`src/rtl/ahb_slave_bridge_if.sv`:
```
// rtl/ahb_slave_bridge_if.sv - AHB-Lite slave side and backend request/response signal bundle
interface ahb_slave_bridge_if #(
  parameter int AHB_DATA_WIDTH = 32,
  parameter int AHB_ADDR_WIDTH = 32
);
  logic                        ahb_sel_in;
  logic [AHB_ADDR_WIDTH-1:0]   ahb_addr_in;
  logic [1:0]                  ahb_trans_in;
  logic [2:0]                  ahb_burst_in;
  logic [2:0]                  ahb_size_in;
  logic                        ahb_write_in;
  logic [AHB_DATA_WIDTH-1:0]   ahb_wdata_in;
  logic                        ahb_ready_in;
  logic                        ahb_readyout_out;
  logic                        ahb_resp_out;
  logic [AHB_DATA_WIDTH-1:0]   ahb_rdata_out;
  logic                        other_req_out;
  logic [AHB_ADDR_WIDTH-1:0]   other_addr_out;
  logic                        other_write_out;
  logic [2:0]                  other_size_out;
  logic [AHB_DATA_WIDTH/8-1:0] other_strb_out;
  logic [AHB_DATA_WIDTH-1:0]   other_wdata_out;
  logic                        other_ready_in;
  logic                        other_error_in;
  logic [AHB_DATA_WIDTH-1:0]   other_rdata_in;

  modport slave (
    input  ahb_sel_in, ahb_addr_in, ahb_trans_in, ahb_burst_in, ahb_size_in,
           ahb_write_in, ahb_wdata_in, ahb_ready_in,
           other_ready_in, other_error_in, other_rdata_in,
    output ahb_readyout_out, ahb_resp_out, ahb_rdata_out,
           other_req_out, other_addr_out, other_write_out, other_size_out,
           other_strb_out, other_wdata_out
  );

  modport master (
    output ahb_sel_in, ahb_addr_in, ahb_trans_in, ahb_burst_in, ahb_size_in,
           ahb_write_in, ahb_wdata_in, ahb_ready_in,
           other_ready_in, other_error_in, other_rdata_in,
    input  ahb_readyout_out, ahb_resp_out, ahb_rdata_out,
           other_req_out, other_addr_out, other_write_out, other_size_out,
           other_strb_out, other_wdata_out
  );
endinterface

```
`src/rtl/ahb_slave_bridge.sv`:
```
// rtl/ahb_slave_bridge.sv - AHB-Lite slave to single-outstanding backend bridge; optional wait timeout under AHB_TIMEOUT_EN
module ahb_slave_bridge #(
  parameter int AHB_DATA_WIDTH   = 32,
  parameter int AHB_ADDR_WIDTH   = 32,
  parameter int AHB_WAIT_TIMEOUT = 6
) (
  input logic               ahb_clk_in,
  input logic               ahb_rst_in,
  ahb_slave_bridge_if.slave bus
);
  localparam int NB = AHB_DATA_WIDTH / 8;
  localparam int LB = $clog2(NB);
  localparam logic [1:0] TR_IDLE   = 2'd0;
  localparam logic [1:0] TR_NONSEQ = 2'd2;
  localparam logic [1:0] TR_SEQ    = 2'd3;

  typedef enum logic [1:0] {ST_IDLE, ST_ACCESS, ST_ERR1, ST_ERR2} state_t;

  state_t                    state, state_nxt, addr_phase_nxt;
  logic                      req_q, write_q, trk_active, trk_inf, burst_write_q;
  logic [AHB_ADDR_WIDTH-1:0] addr_q, pred_addr;
  logic [2:0]                size_q, burst_q, burst_size_q;
  logic [NB-1:0]             strb_q, strb_nxt;
  logic [3:0]                beats_left;
  logic                      readyout, accept, active_acc, seq_room;
  logic                      size_ok, align_ok, seq_ok, legal;

`ifdef AHB_TIMEOUT_EN
  localparam int WAIT_W = $clog2(AHB_WAIT_TIMEOUT);
  logic [WAIT_W-1:0] wait_cnt;
  logic              timed_out;
  assign timed_out = (wait_cnt == WAIT_W'(AHB_WAIT_TIMEOUT - 1));
`endif

  // Address of the beat following a, honouring the wrap boundary of WRAPn bursts
  function automatic logic [AHB_ADDR_WIDTH-1:0] next_addr(
    input logic [AHB_ADDR_WIDTH-1:0] a, input logic [2:0] b, input logic [2:0] s);
    logic [AHB_ADDR_WIDTH-1:0] step, wrap_mask;
    step = AHB_ADDR_WIDTH'(32'd1 << s);
    case (b)
      3'd2:    wrap_mask = AHB_ADDR_WIDTH'((32'd4 << s) - 32'd1);
      3'd4:    wrap_mask = AHB_ADDR_WIDTH'((32'd8 << s) - 32'd1);
      3'd6:    wrap_mask = AHB_ADDR_WIDTH'((32'd16 << s) - 32'd1);
      default: wrap_mask = '1;
    endcase
    return (a & ~wrap_mask) | ((a + step) & wrap_mask);
  endfunction

  // Remaining SEQ beats after the NONSEQ of a fixed-length burst
  function automatic logic [3:0] beats_for(input logic [2:0] b);
    case (b)
      3'd2, 3'd3: return 4'd3;
      3'd4, 3'd5: return 4'd7;
      3'd6, 3'd7: return 4'd15;
      default:    return 4'd0;
    endcase
  endfunction

  assign readyout   = (state == ST_ACCESS) ? ((bus.other_ready_in || bus.other_error_in) && !bus.other_error_in)
                                           : (state != ST_ERR1);
  assign accept     = bus.ahb_sel_in && bus.ahb_ready_in && readyout;
  assign active_acc = accept && bus.ahb_trans_in[1];
  assign seq_room   = trk_active && (trk_inf || (beats_left != 4'd0));
  assign size_ok    = (32'd8 << bus.ahb_size_in) <= 32'(AHB_DATA_WIDTH);
  assign align_ok   = (bus.ahb_addr_in & AHB_ADDR_WIDTH'((32'd1 << bus.ahb_size_in) - 32'd1)) == '0;
  assign seq_ok     = seq_room && (bus.ahb_addr_in == pred_addr) && (bus.ahb_burst_in == burst_q) &&
                      (bus.ahb_size_in == burst_size_q) && (bus.ahb_write_in == burst_write_q);
  assign legal      = size_ok && align_ok && ((bus.ahb_trans_in == TR_NONSEQ) || seq_ok);
  assign strb_nxt   = NB'(((32'd1 << (32'd1 << bus.ahb_size_in)) - 32'd1) << bus.ahb_addr_in[LB-1:0]);

  // Next-state decode; an accepted address phase decides between ACCESS, ERR1 and IDLE
  always_comb begin
    addr_phase_nxt = ST_IDLE;
    if (active_acc) addr_phase_nxt = legal ? ST_ACCESS : ST_ERR1;
    state_nxt = state;
    case (state)
      ST_IDLE, ST_ERR2: state_nxt = addr_phase_nxt;
      ST_ERR1:          state_nxt = ST_ERR2;
      ST_ACCESS: begin
        if (bus.other_error_in)      state_nxt = ST_ERR1;
        else if (bus.other_ready_in) state_nxt = addr_phase_nxt;
`ifdef AHB_TIMEOUT_EN
        else if (timed_out)          state_nxt = ST_ERR1;
`endif
      end
      default:          state_nxt = ST_IDLE;
    endcase
  end

  // FSM, registered backend request fields and burst tracking
  always_ff @(posedge ahb_clk_in) begin
    if (ahb_rst_in) begin
      state         <= ST_IDLE;
      req_q         <= 1'b0;
      addr_q        <= '0;
      write_q       <= 1'b0;
      size_q        <= 3'd0;
      strb_q        <= '0;
      trk_active    <= 1'b0;
      trk_inf       <= 1'b0;
      beats_left    <= 4'd0;
      pred_addr     <= '0;
      burst_q       <= 3'd0;
      burst_size_q  <= 3'd0;
      burst_write_q <= 1'b0;
`ifdef AHB_TIMEOUT_EN
      wait_cnt      <= '0;
`endif
    end else begin
      state <= state_nxt;
      req_q <= (state_nxt == ST_ACCESS);
      if (active_acc && legal) begin
        addr_q  <= bus.ahb_addr_in;
        write_q <= bus.ahb_write_in;
        size_q  <= bus.ahb_size_in;
        strb_q  <= strb_nxt;
      end
`ifdef AHB_TIMEOUT_EN
      if (state == ST_ACCESS && state_nxt == ST_ACCESS && !bus.other_ready_in && !bus.other_error_in)
        wait_cnt <= wait_cnt + 1'b1;
      else
        wait_cnt <= '0;
`endif
      if (accept) begin
        case (bus.ahb_trans_in)
          TR_NONSEQ: begin
            trk_active <= legal;
            if (legal) begin
              trk_inf       <= (bus.ahb_burst_in == 3'd1);
              beats_left    <= beats_for(bus.ahb_burst_in);
              burst_q       <= bus.ahb_burst_in;
              burst_size_q  <= bus.ahb_size_in;
              burst_write_q <= bus.ahb_write_in;
              pred_addr     <= next_addr(bus.ahb_addr_in, bus.ahb_burst_in, bus.ahb_size_in);
            end
          end
          TR_SEQ: begin
            // Illegal SEQ beats still consume a slot so the burst stays in step
            if (seq_room) begin
              if (!trk_inf) beats_left <= beats_left - 4'd1;
              pred_addr <= next_addr(pred_addr, burst_q, burst_size_q);
            end
          end
          TR_IDLE: trk_active <= 1'b0;
          default: ;
        endcase
      end
    end
  end

  assign bus.ahb_readyout_out = readyout;
  assign bus.ahb_resp_out     = (state == ST_ERR1) || (state == ST_ERR2);
  assign bus.ahb_rdata_out    = (state == ST_ACCESS && bus.other_ready_in) ? bus.other_rdata_in : '0;
  assign bus.other_req_out    = req_q;
  assign bus.other_addr_out   = addr_q;
  assign bus.other_write_out  = write_q;
  assign bus.other_size_out   = size_q;
  assign bus.other_strb_out   = strb_q;
  assign bus.other_wdata_out  = bus.ahb_wdata_in;
endmodule

```
`src/flat_wrapper.sv`:
```
// flat-port wrapper written by rule: the top's interface ports become plain ports
module ahb_slave_bridge_flat 
#(
  parameter int AHB_DATA_WIDTH   = 32,
  parameter int AHB_ADDR_WIDTH   = 32,
  parameter int AHB_WAIT_TIMEOUT = 6
)
  (ahb_clk_in, ahb_rst_in, bus_ahb_sel_in, bus_ahb_addr_in, bus_ahb_trans_in, bus_ahb_burst_in, bus_ahb_size_in, bus_ahb_write_in, bus_ahb_wdata_in, bus_ahb_ready_in, bus_other_ready_in, bus_other_error_in, bus_other_rdata_in, bus_ahb_readyout_out, bus_ahb_resp_out, bus_ahb_rdata_out, bus_other_req_out, bus_other_addr_out, bus_other_write_out, bus_other_size_out, bus_other_strb_out, bus_other_wdata_out);
  ahb_slave_bridge_if #(.AHB_DATA_WIDTH(AHB_DATA_WIDTH), .AHB_ADDR_WIDTH(AHB_ADDR_WIDTH)) bus_i ();
  input logic ahb_clk_in;
  input logic ahb_rst_in;
  input wire logic [$bits(bus_i.ahb_sel_in)-1:0] bus_ahb_sel_in;
  input wire logic [$bits(bus_i.ahb_addr_in)-1:0] bus_ahb_addr_in;
  input wire logic [$bits(bus_i.ahb_trans_in)-1:0] bus_ahb_trans_in;
  input wire logic [$bits(bus_i.ahb_burst_in)-1:0] bus_ahb_burst_in;
  input wire logic [$bits(bus_i.ahb_size_in)-1:0] bus_ahb_size_in;
  input wire logic [$bits(bus_i.ahb_write_in)-1:0] bus_ahb_write_in;
  input wire logic [$bits(bus_i.ahb_wdata_in)-1:0] bus_ahb_wdata_in;
  input wire logic [$bits(bus_i.ahb_ready_in)-1:0] bus_ahb_ready_in;
  input wire logic [$bits(bus_i.other_ready_in)-1:0] bus_other_ready_in;
  input wire logic [$bits(bus_i.other_error_in)-1:0] bus_other_error_in;
  input wire logic [$bits(bus_i.other_rdata_in)-1:0] bus_other_rdata_in;
  output wire logic [$bits(bus_i.ahb_readyout_out)-1:0] bus_ahb_readyout_out;
  output wire logic [$bits(bus_i.ahb_resp_out)-1:0] bus_ahb_resp_out;
  output wire logic [$bits(bus_i.ahb_rdata_out)-1:0] bus_ahb_rdata_out;
  output wire logic [$bits(bus_i.other_req_out)-1:0] bus_other_req_out;
  output wire logic [$bits(bus_i.other_addr_out)-1:0] bus_other_addr_out;
  output wire logic [$bits(bus_i.other_write_out)-1:0] bus_other_write_out;
  output wire logic [$bits(bus_i.other_size_out)-1:0] bus_other_size_out;
  output wire logic [$bits(bus_i.other_strb_out)-1:0] bus_other_strb_out;
  output wire logic [$bits(bus_i.other_wdata_out)-1:0] bus_other_wdata_out;
  assign bus_i.ahb_sel_in = bus_ahb_sel_in;
  assign bus_i.ahb_addr_in = bus_ahb_addr_in;
  assign bus_i.ahb_trans_in = bus_ahb_trans_in;
  assign bus_i.ahb_burst_in = bus_ahb_burst_in;
  assign bus_i.ahb_size_in = bus_ahb_size_in;
  assign bus_i.ahb_write_in = bus_ahb_write_in;
  assign bus_i.ahb_wdata_in = bus_ahb_wdata_in;
  assign bus_i.ahb_ready_in = bus_ahb_ready_in;
  assign bus_i.other_ready_in = bus_other_ready_in;
  assign bus_i.other_error_in = bus_other_error_in;
  assign bus_i.other_rdata_in = bus_other_rdata_in;
  assign bus_ahb_readyout_out = bus_i.ahb_readyout_out;
  assign bus_ahb_resp_out = bus_i.ahb_resp_out;
  assign bus_ahb_rdata_out = bus_i.ahb_rdata_out;
  assign bus_other_req_out = bus_i.other_req_out;
  assign bus_other_addr_out = bus_i.other_addr_out;
  assign bus_other_write_out = bus_i.other_write_out;
  assign bus_other_size_out = bus_i.other_size_out;
  assign bus_other_strb_out = bus_i.other_strb_out;
  assign bus_other_wdata_out = bus_i.other_wdata_out;
  ahb_slave_bridge #(.AHB_DATA_WIDTH(AHB_DATA_WIDTH), .AHB_ADDR_WIDTH(AHB_ADDR_WIDTH), .AHB_WAIT_TIMEOUT(AHB_WAIT_TIMEOUT)) u_core (.ahb_clk_in(ahb_clk_in), .ahb_rst_in(ahb_rst_in), .bus(bus_i));
endmodule
```
`config.mk`:
```
export PLATFORM = asap7
export DESIGN_NAME = ahb_slave_bridge_flat
export DESIGN_NICKNAME = d
export VERILOG_FILES = /design/src/rtl/ahb_slave_bridge_if.sv /design/src/rtl/ahb_slave_bridge.sv /design/src/flat_wrapper.sv
export SDC_FILE = /design/constraint.sdc
export NUM_CORES = 1
export LEC_CHECK = 0
export BUFFER_PORTS_ARGS = -buffer_cell BUFx2_ASAP7_75t_R
export CAP_MARGIN = 20
export CORE_MARGIN = 1
export CORE_UTILIZATION = 50
export CORNER = TC
export DETAILED_ROUTE_END_ITERATION = 12
export GPL_TIMING_DRIVEN = 0
export PLACE_DENSITY = 0.85
export SYNTH_ARGS = -nofsm -noshare
export SYNTH_HDL_FRONTEND = slang
export SYNTH_SLANG_ARGS = --single-unit
```
`constraint.sdc`:
```
# times in ps, capacitances in fF
create_clock -name ahb_clk_in -period 620 [get_ports ahb_clk_in]
set_input_delay 124 -clock ahb_clk_in [delete_from_list [all_inputs] [get_ports ahb_clk_in]]
set_output_delay 124 -clock ahb_clk_in [all_outputs]
set_load 2 [all_outputs]
```
==> flow_summary.json, run 1 <==
{
  "status": "finished clean",
  "rsz0062_at_grt": "no",
  "slew_viol_final": 0,
  "netlist_area_sq_um": 119,
  "cts-root-buf": "BUFx4",
  "hold_violations": 0,
  "drc_errors": 0,
  "synth_cells": 1036,
  "cts_repair_resize_count": 0,
  "pwr-share-seq_pct": 41.8,
  "min_period_ps": 565,
  "async_flop_share_pct": 0,
  "avgRoutedWirePerCell_microns": 2.59,
  "required_ps": 676,
  "p_leak_uw": 0.135,
  "yosysUniqueCellTypes": 42,
  "place_hpwl_mm": 2.71,
  "start_util_pct": 51.2,
  "fin_skew_ps": 5.42,
  "yosysMostFrequentCell": "INVx1",
  "numCtsBuffers": 9,
  "die_w_microns": 17.4,
  "criticalPathCategory": "input port to register",
  "cp_cell_sequence": "BUFx2, BUFx2, BUFx2, BUFx2, OR3x1, FAx1, OA21x2, AO21x1, AO33x2, AO31x2, BUFx3, AND5x1, XNOR2x2, OR4x1, NAND2x1",
  "grt_pass1_vias": 9739,
  "min_period_over_period_pct": 91.1,
  "multi_input_area_sq_um": 79.4,
  "grt_pass1_wl_mm": 5.09,
  "ys_seq_area_share_pct": 21.5,
  "cts_tree": "done",
  "pwr-share-clk_pct": 33.4,
  "ys.flop_type": "DFFHQNx1",
  "numPortBuffers": 173,
  "syn_nets": 1149,
  "dr.pass1.iters": 6,
  "syn_to_final_growth_pct": 15.7,
  "yosysTopAreaCellShare_pct": 21.5,
  "grt.overflow.total": 0,
  "grtUsagem3_pct": 26.1,
  "comb_power_share_pct": 24.8,
  "critPathSlowestCell": "AND5x1",
  "die_h_microns": 17.4,
  "max_slew.worst_pin.slew_ps": 81.7,
  "cap_violations": 0,
  "synth_area_leaders": "DFFHQNx1, XNOR2x2, AO21x1",
  "setup_viol": 0,
  "max-slew-margin-rel_pct": 74.5,
  "drive_above_1_share_pct": 48.7,
  "die-area_sq_um": 304,
  "power_uw": 412,
  "fin_ws_ps": 55.1,
  "power_switching_uw": 124,
  "gr-usage-m4_pct": 5.27,
  "ir_drop_v": 0.00173,
  "worstPathArrival_ps": 621,
  "drt-initial-drc-count": 339,
  "top_usage_layer": "M2",
  "regArea_sq_um": 25.7,
  "place_worst_setup_slack_ps": -13.4,
  "rows": 56,
  "post-cts-setup-buffer-count": 0,
  "fillerInstances": 1232,
  "wl_mm": 3.47,
  "synth_common_cells": "INVx1, BUFx2, AO21x1",
  "cpMostUsedCell": "BUFx2",
  "min_path_type": "register to register",
  "clk_path_buf_depth": 2,
  "n_antenna_cell": 0,
  "yosysWarnings": 1,
  "grt_util_m2_pct": 29.4,
  "clock.fmax_ghz": 1.77,
  "syn_avg_cell_area_sq_um": 0.115,
  "cts.clk_slew.worst_paths_ps": 31,
  "core_sq_um": 233,
  "switching_share_pct": 30.1,
  "viasPerCell": 8.18,
  "antenna_left": 0,
  "clock_latency_ps": 70,
  "grt_max_degree": 17,
  "start_kind": "input port",
  "crit_fanout": 10,
  "ys_seq_elements": 88,
  "p_per_area_nw_per_um2": 2990,
  "h-tree-depth": 3,
  "critPathMaxStageDelay_ps": 44,
  "clkSinkCount": 88,
  "end_kind": "register",
  "num_vias": 10935,
  "postCtsHoldBufs": 0,
  "final_nets": 1333,
  "yosysTopAreaCell": "DFFHQNx1",
  "gpl.final_weighted_congestion": 0.668,
  "grt_usage_pct": 13.3,
  "internal_power_uw": 288,
  "io_pins": 218
}
## layout by cell type (no fill, tap or decap), drive strengths merged, types with 6 or more instances in the layout
| cell type | synthesis | final |
|---|---|---|
| AND2 | 70 | 70 |
| AND3 | 44 | 44 |
| AND4 | 25 | 25 |
| AND5 | 10 | 10 |
| AO21 | 99 | 99 |
| AO221 | 14 | 14 |
| AO32 | 10 | 10 |
| AOI21 | 20 | 20 |
| AOI211 | 6 | 6 |
| BUF | 120 | 305 |
| DFFHQN | 88 | 88 |
| INV | 103 | 105 |
| NAND2 | 48 | 48 |
| NOR2 | 29 | 29 |
| OA21 | 37 | 37 |
| OA211 | 63 | 63 |
| OA31 | 7 | 7 |
| OAI21 | 14 | 14 |
| OR2 | 23 | 23 |
| OR3 | 55 | 55 |
| OR4 | 33 | 33 |
| OR5 | 12 | 12 |
| XNOR2 | 68 | 68 |
| XOR2 | 13 | 13 |
## power groups by stage
stage                     clock [uW]  combinational, uW  sequential [uW]
after floorplan                    0               71.5              179
after global routing             142                105              172
after CTS                        138                101              172
final                            138                102              172
after detailed placement           0                101              180
after global placement             0               99.9              180
## registers in the layout, indices dropped and copies added (netlist names)
register and cells:
u_core.burst_q 3, u_core.burst_write_q 1, u_core.trk_active 1, u_core.bus.other_strb_out 4
u_core.beats_left 4, u_core.pred_addr 32, u_core.bus.other_addr_out 32, u_core.bus.other_write_out 1
u_core.bus.other_size_out 3, u_core.burst_size_q 3, u_core.bus.other_req_out 1, u_core.trk_inf 1
u_core.state 2
## worst max-delay path, delay by kind of cell
family | cells | cell delay (ps)
buffers and inverters | 5 | 157
and+or+nand+nor | 4 | 139
AOI/OAI and AO/OA | 4 | 114
adders and majority gates | 1 | 41
xor gates and xnor gates | 1 | 39
## worst paths after layout
check / startpoint / end / slack (ps) / cells past startpoint
setup / recovery: bus_ahb_size_in[1] / u_core.pred_addr[20]$_SDFFE_PP0P_ / 55 / 15
hold / removal: u_core.bus.other_size_out[2]$_SDFFE_PP0P_ / u_core.bus.other_size_out[2]$_SDFFE_PP0P_ / 59 / 2
setup reg to reg: u_core.burst_size_q[0]$_SDFFE_PP0P_ / u_core.pred_addr[18]$_SDFFE_PP0P_ / 93 / 13
hold reg to reg: u_core.bus.other_size_out[2]$_SDFFE_PP0P_ / u_core.bus.other_size_out[2]$_SDFFE_PP0P_ / 59 / 2
## through the flow
| stage | hold slack, ps | instance area (sq um) | TNS, ps | cells | utilization (%) |
|---|---|---|---|---|---|
| after detailed placement | 60.2 | 135 | -15.8 | 1321 | 58.0 |
| after CTS | 59.4 | 138 | 0 | 1337 | 59.3 |
| after global placement | 59.4 | 135 | -9.82 | 1321 | 58.0 |
| final | 58.9 | 138 | 0 | 1337 | 59.3 |
| after floorplan | 64.6 | 119 | 0 | 1036 | - |
| after global routing | 61.4 | 138 | 0 | 1337 | 59.3 |
## per-layer routing
layer	wire (microns)	part of all wire [%]	vias up
M1	-	-	3962
M2	1080	31	5638
M3	1620	47	1095
M4	570	16	230
M5	199	5.7	10
M6	7	0.20	0
M7	0	0	-
## cells by family after synthesis
group / synth area share [%]
AO/OA/AOI/OAI: 27.8
XOR/XNOR: 11.0
adder cells (fa/ha/maj): 0.343
buffers and inverters: 11.8
flip-flops: 21.5
AND/OR/NAND/NOR: 27.5
## cell type report
| type | instances | area share [%] |
|---|---|---|
| Sequential cell | 88 | 18.6 |
| Clock buffer | 12 | 1.45 |
| Tap cell | 112 | 2.37 |
| Timing Repair Buffer | 173 | 9.15 |
| Multi-Input combinational cell | 725 | 57.6 |
| Clock inverter | 4 | 0.603 |
| Buffer | 120 | 6.96 |
| Inverter | 103 | 3.28 |
(Power assumes the default switching activity.)
==> inputs of run 2 (changes only) <==
--- a/config.mk
+++ b/config.mk
@@ -7,12 +7,14 @@
 export LEC_CHECK = 0
 export BUFFER_PORTS_ARGS = -buffer_cell BUFx2_ASAP7_75t_R
 export CAP_MARGIN = 20
+export CELL_PAD_IN_SITES_DETAIL_PLACEMENT = 1
+export CELL_PAD_IN_SITES_GLOBAL_PLACEMENT = 2
 export CORE_MARGIN = 1
-export CORE_UTILIZATION = 50
+export CORE_UTILIZATION = 34
 export CORNER = TC
 export DETAILED_ROUTE_END_ITERATION = 12
 export GPL_TIMING_DRIVEN = 0
-export PLACE_DENSITY = 0.85
+export PLACE_DENSITY = 0.92
 export SYNTH_ARGS = -nofsm -noshare
 export SYNTH_HDL_FRONTEND = slang
 export SYNTH_SLANG_ARGS = --single-unit
==> run 2 against run 1 <==
Flip-flop and latch count stayed put. Non-clock buffer count unchanged. Critical path depth unchanged. Clock skew grew 1.4 ps. Combinational power is essentially flat. Final cell count rose by 1.9%. Count of clock-buffer cells in the layout fell by 1. Fmax decreased by 0.56%. Critical path type unchanged. Critical endpoint unchanged. Largest cell class unchanged. Largest power group unchanged.
==> flow_summary.json, run 2 (same netlist as run 1, synthesis figures left out) <==
{
  "drc_errors": 0,
  "syn_to_final_growth_pct": 15.5,
  "rsz0062_at_grt": "no",
  "gpl.final_weighted_congestion": 0.602,
  "grt_pass1_wl_mm": 5.72,
  "grt_usage_pct": 10.7,
  "cts_repair_resize_count": 0,
  "cts_tree": "done",
  "die-area_sq_um": 429,
  "drive_above_1_share_pct": 48.7,
  "grt_pass1_vias": 9960,
  "n_antenna_cell": 0,
  "min_period_over_period_pct": 91.6,
  "layout_common_cells": "BUFx2, INVx1, AO21x1",
  "crit_fanout": 10,
  "numPortBuffers": 173,
  "max-slew-margin-rel_pct": 73.6,
  "slew_viol_final": 0,
  "cap_violations": 0,
  "grt_max_degree": 16,
  "antenna_left": 0,
  "die_w_microns": 20.7,
  "fin_cells": 1363,
  "fin_tns_setup_ps": 0,
  "place_hpwl_mm": 3.11,
  "dr.pass1.iters": 4,
  "required_ps": 679,
  "drt-initial-drc-count": 285,
  "setup_viol": 0,
  "holdWs_ps": 59.3,
  "post-cts-setup-buffer-count": 0,
  "io_pins": 218,
  "viasPerCell": 8.07,
  "max_slew.worst_pin.slew_ps": 84.3,
  "ir_drop_v": 0.00140,
  "fin_skew_ps": 6.82,
  "min_path_type": "register to register",
  "clock.fmax_ghz": 1.76,
  "start_util_pct": 34.2,
  "regArea_sq_um": 25.7,
  "final_common_cell": "BUFx2",
  "grt.overflow.total": 0,
  "multi_input_area_sq_um": 79.4,
  "avgRoutedWirePerCell_microns": 2.88,
  "start_kind": "input port",
  "num_vias": 10994,
  "clkSinkCount": 88,
  "p_per_area_nw_per_um2": 2780,
  "die_h_microns": 20.7,
  "postCtsHoldBufs": 0,
  "rows": 69,
  "cts-root-buf": "BUFx4",
  "hold_depth": 2,
  "worstPathArrival_ps": 627,
  "criticalPathCategory": "input port to register",
  "core_sq_um": 348,
  "end_kind": "register",
  "clock_latency_ps": 72,
  "cts.clk_slew.worst_paths_ps": 30,
  "reg2regPathDepth": 13,
  "dp_cells": 1347,
  "wl_mm": 3.92,
  "hold_violations": 0,
  "fillerInstances": 2337,
  "h-tree-depth": 3,
  "clk_path_buf_depth": 2,
  "final_nets": 1333,
  "numCtsBuffers": 9,
  "p_leak_uw": 0.133,
  "final_util_pct": 39.6,
  "min_period_ps": 568,
  "status": "finished clean"
}
run 2: changes by cell type in the layout (fill, tap and decap cells not counted):
cell | before | now
CKINVDCx5p33 | 2 | 1
BUFx2 | 273 | 274
INVx5 | 0 | 2
INVx3 | 1 | 2
BUFx24 | 2 | 0
INVx6 | 1 | 0
run 2: routing by layer:
layer	share of wire [%]	GRT usage [%]	wire [microns]
M2	38	25.2	1500
M3	46	20.4	1790
M4	10	3.06	402
M5	5.8	3.64	228
M6	0	0	0
M7	0	0	0
run 2: per-stage QoR:
stage	power, uW	area (sq um)	worst slack [ps]
6_report	383	138	51.9
5_1_grt	392	138	44.4
4_1_cts	383	138	56.7
3_5_place_dp	282	136	-23.5
3_3_place_gp	281	136	-19.6
2_1_floorplan	251	119	23.2
run 2: worst paths after layout:
kind | endpoint | slack [ps] | startpoint
max | u_core.pred_addr[20]$_SDFFE_PP0P_ | 52 | bus_ahb_size_in[0]
min | u_core.bus.other_size_out[2]$_SDFFE_PP0P_ | 59 | u_core.bus.other_size_out[2]$_SDFFE_PP0P_
max reg2reg | u_core.pred_addr[18]$_SDFFE_PP0P_ | 85 | u_core.burst_size_q[0]$_SDFFE_PP0P_
min reg2reg | u_core.bus.other_size_out[2]$_SDFFE_PP0P_ | 59 | u_core.bus.other_size_out[2]$_SDFFE_PP0P_
run 2: layout make-up:
class | count | share of cell area (%)
multi-input cells | 725 | 57.7
flip-flops and latches | 88 | 18.6
repair buffers | 173 | 9.16
plain buffers | 120 | 6.97
inverters | 103 | 3.28
well taps | 138 | 2.92
clock buffers | 11 | 0.868
clock inverters | 5 | 0.487
run 2: worst max-delay path: stages:
cell and delay (ps):
BUFx2 26, BUFx2 37, BUFx2 38, OR3x1 40
OR2x2 30, FAx1 42, OA21x2 34, AO21x1 15
AO33x2 36, AO31x2 29, BUFx3 29, AND5x1 44
XNOR2x2 39, OR4x1 41, NAND2x1 15
run 2: power breakdown:
part           internal (uW)  switching [uW]
sequential               170            1.97
combinational           48.5            54.5
clock                   39.2            68.1
total                    258             125
==> inputs of run 3 (changes only) <==
--- a/config.mk
+++ b/config.mk
@@ -14,6 +14,7 @@
 export CORNER = TC
 export DETAILED_ROUTE_END_ITERATION = 12
 export GPL_TIMING_DRIVEN = 0
+export MAX_ROUTING_LAYER = M5
 export PLACE_DENSITY = 0.92
 export SYNTH_ARGS = -nofsm -noshare
 export SYNTH_HDL_FRONTEND = slang
==> constraint.sdc (replaced) <==
# times in ps, capacitances in fF
create_clock -name ahb_clk_in -period 653 [get_ports ahb_clk_in]
set_input_delay 130.6 -clock ahb_clk_in [delete_from_list [all_inputs] [get_ports ahb_clk_in]]
set_output_delay 130.6 -clock ahb_clk_in [all_outputs]
set_load 2 [all_outputs]
==> run 3 against run 2 <==
Hold slack worse by 0.48 ps. Utilization unchanged. Highest routed layer unchanged. Global-route usage up 3.2 points. Largest power group unchanged. Largest cell class unchanged. Non-clock buffer count unchanged. Clock skew up 1.5 ps. Critical endpoint unchanged. Power down 5.2%. Register-to-register slack better by 33 ps. Count of clock-buffer cells in the layout unchanged. Combinational power down 5%. Sequential power down 5%.
==> flow_summary.json, run 3 (same netlist as run 1, synthesis figures left out) <==
{
  "status": "finished clean",
  "required_ps": 711,
  "grtUsagem3_pct": 20.7,
  "min_path_type": "register to register",
  "hold_violations": 0,
  "avgRoutedWirePerCell_microns": 2.87,
  "place_hpwl_mm": 3.11,
  "cts_repair_resize_count": 0,
  "dr.pass1.iters": 6,
  "post-cts-setup-buffer-count": 0,
  "max-slew-margin-rel_pct": 73.6,
  "grt.overflow.total": 0,
  "start_kind": "input port",
  "cts_tree": "done",
  "power_uw": 363,
  "gpl.final_weighted_congestion": 0.660,
  "final_common_cell": "BUFx2",
  "end_kind": "register",
  "final_nets": 1333,
  "rows": 69,
  "die_w_microns": 20.7,
  "syn_to_final_growth_pct": 15.5,
  "rsz0062_at_grt": "no",
  "drive_above_1_share_pct": 48.7,
  "fin_tns_setup_ps": 0,
  "n_antenna_cell": 0,
  "cts.clk_slew.worst_paths_ps": 30,
  "worstPathArrival_ps": 632,
  "drt-initial-drc-count": 333,
  "grt_pass1_wl_mm": 5.73,
  "grt_max_degree": 16,
  "slew_viol_final": 0,
  "p_per_area_nw_per_um2": 2640,
  "grt_util_m2_pct": 25.6,
  "ir_drop_v": 0.00133,
  "criticalPathCategory": "input port to register",
  "gr-usage-m4_pct": 2.54,
  "top_usage_layer": "M2",
  "start_util_pct": 34.2,
  "io_pins": 218,
  "grt_pass1_vias": 9933,
  "clkSinkCount": 88,
  "fillerInstances": 2337,
  "cts-root-buf": "BUFx4",
  "p_leak_uw": 0.133,
  "core_sq_um": 348,
  "drc_errors": 0,
  "cap_violations": 0,
  "crit_fanout": 10,
  "clk_path_buf_depth": 2,
  "num_vias": 10935,
  "numCtsBuffers": 9,
  "clock_latency_ps": 73,
  "holdWs_ps": 58.9,
  "layout_common_cells": "BUFx2, INVx1, AO21x1",
  "numPortBuffers": 173,
  "die_h_microns": 20.7,
  "min_period_over_period_pct": 87.9,
  "max_slew.worst_pin.slew_ps": 84.5,
  "dp_cells": 1347,
  "regArea_sq_um": 25.7,
  "antenna_left": 0,
  "wl_mm": 3.92,
  "h-tree-depth": 3,
  "multi_input_area_sq_um": 79.4,
  "setup_viol": 0,
  "fin_cells": 1363,
  "grt_usage_pct": 13.9,
  "die-area_sq_um": 429,
  "viasPerCell": 8.02,
  "clock.fmax_ghz": 1.74,
  "fin_skew_ps": 8.33,
  "min_period_ps": 574,
  "postCtsHoldBufs": 0
}
==> run 3: cell counts in the layout (fill, tap and decap cells not counted) <==
Identical to the previous run, type by type.
==> run 3: layer usage <==
layer,vias up,wire (microns)
M7,-,0
M6,0,0
M5,0,217
M4,219,388
M3,746,1800
M2,6005,1510
M1,3965,-
==> run 3: per-stage QoR <==
stage	area [sq um]	util (%)	worst slack [ps]
floorplan	119	-	49.6
global placement	136	39.0	6.71
detailed placement	136	39.0	2.88
CTS	138	39.6	83.0
global route	138	39.6	70.2
finish	138	39.6	79.1
==> run 3: path summary, 6_finish.rpt <==
path                                              from                                        end  slack, ps  cells after the start
max                                 bus_ahb_size_in[0]          u_core.pred_addr[20]$_SDFFE_PP0P_         79                     15
min          u_core.bus.other_size_out[2]$_SDFFE_PP0P_  u_core.bus.other_size_out[2]$_SDFFE_PP0P_         59                      2
max reg2reg        u_core.burst_size_q[0]$_SDFFE_PP0P_          u_core.pred_addr[18]$_SDFFE_PP0P_        119                     13
min reg2reg  u_core.bus.other_size_out[2]$_SDFFE_PP0P_  u_core.bus.other_size_out[2]$_SDFFE_PP0P_         59                      2
==> run 3: report_power, final <==
group | switching, uW | total [uW] | leakage (uW) | internal (uW)
Combinational | 51.7 | 97.8 | 0.112 | 46.0
Sequential | 1.87 | 164 | 0.0193 | 162
Clock | 64.3 | 102 | 0.00200 | 37.2
Total | 118 | 363 | 0.133 | 245
==> run 3: worst max-delay path, stage by stage <==
cell and delay, ps:
BUFx2 26, BUFx2 37, BUFx2 38, OR3x1 40, OR2x2 30, FAx1 42
OA21x2 34, AO21x1 15, AO33x2 36, AO31x2 29, BUFx3 29, AND5x1 44
XNOR2x2 39, OR4x1 41, NAND2x1 15
==> run 3: layout make-up <==
class / count / share of cell area [%]
multi-input combinational: 725 / 57.7
sequential: 88 / 18.6
timing repair buffer: 173 / 9.16
buffer: 120 / 6.97
inverter: 103 / 3.28
tap: 138 / 2.92
clock buffer: 11 / 0.868
clock inverter: 5 / 0.487
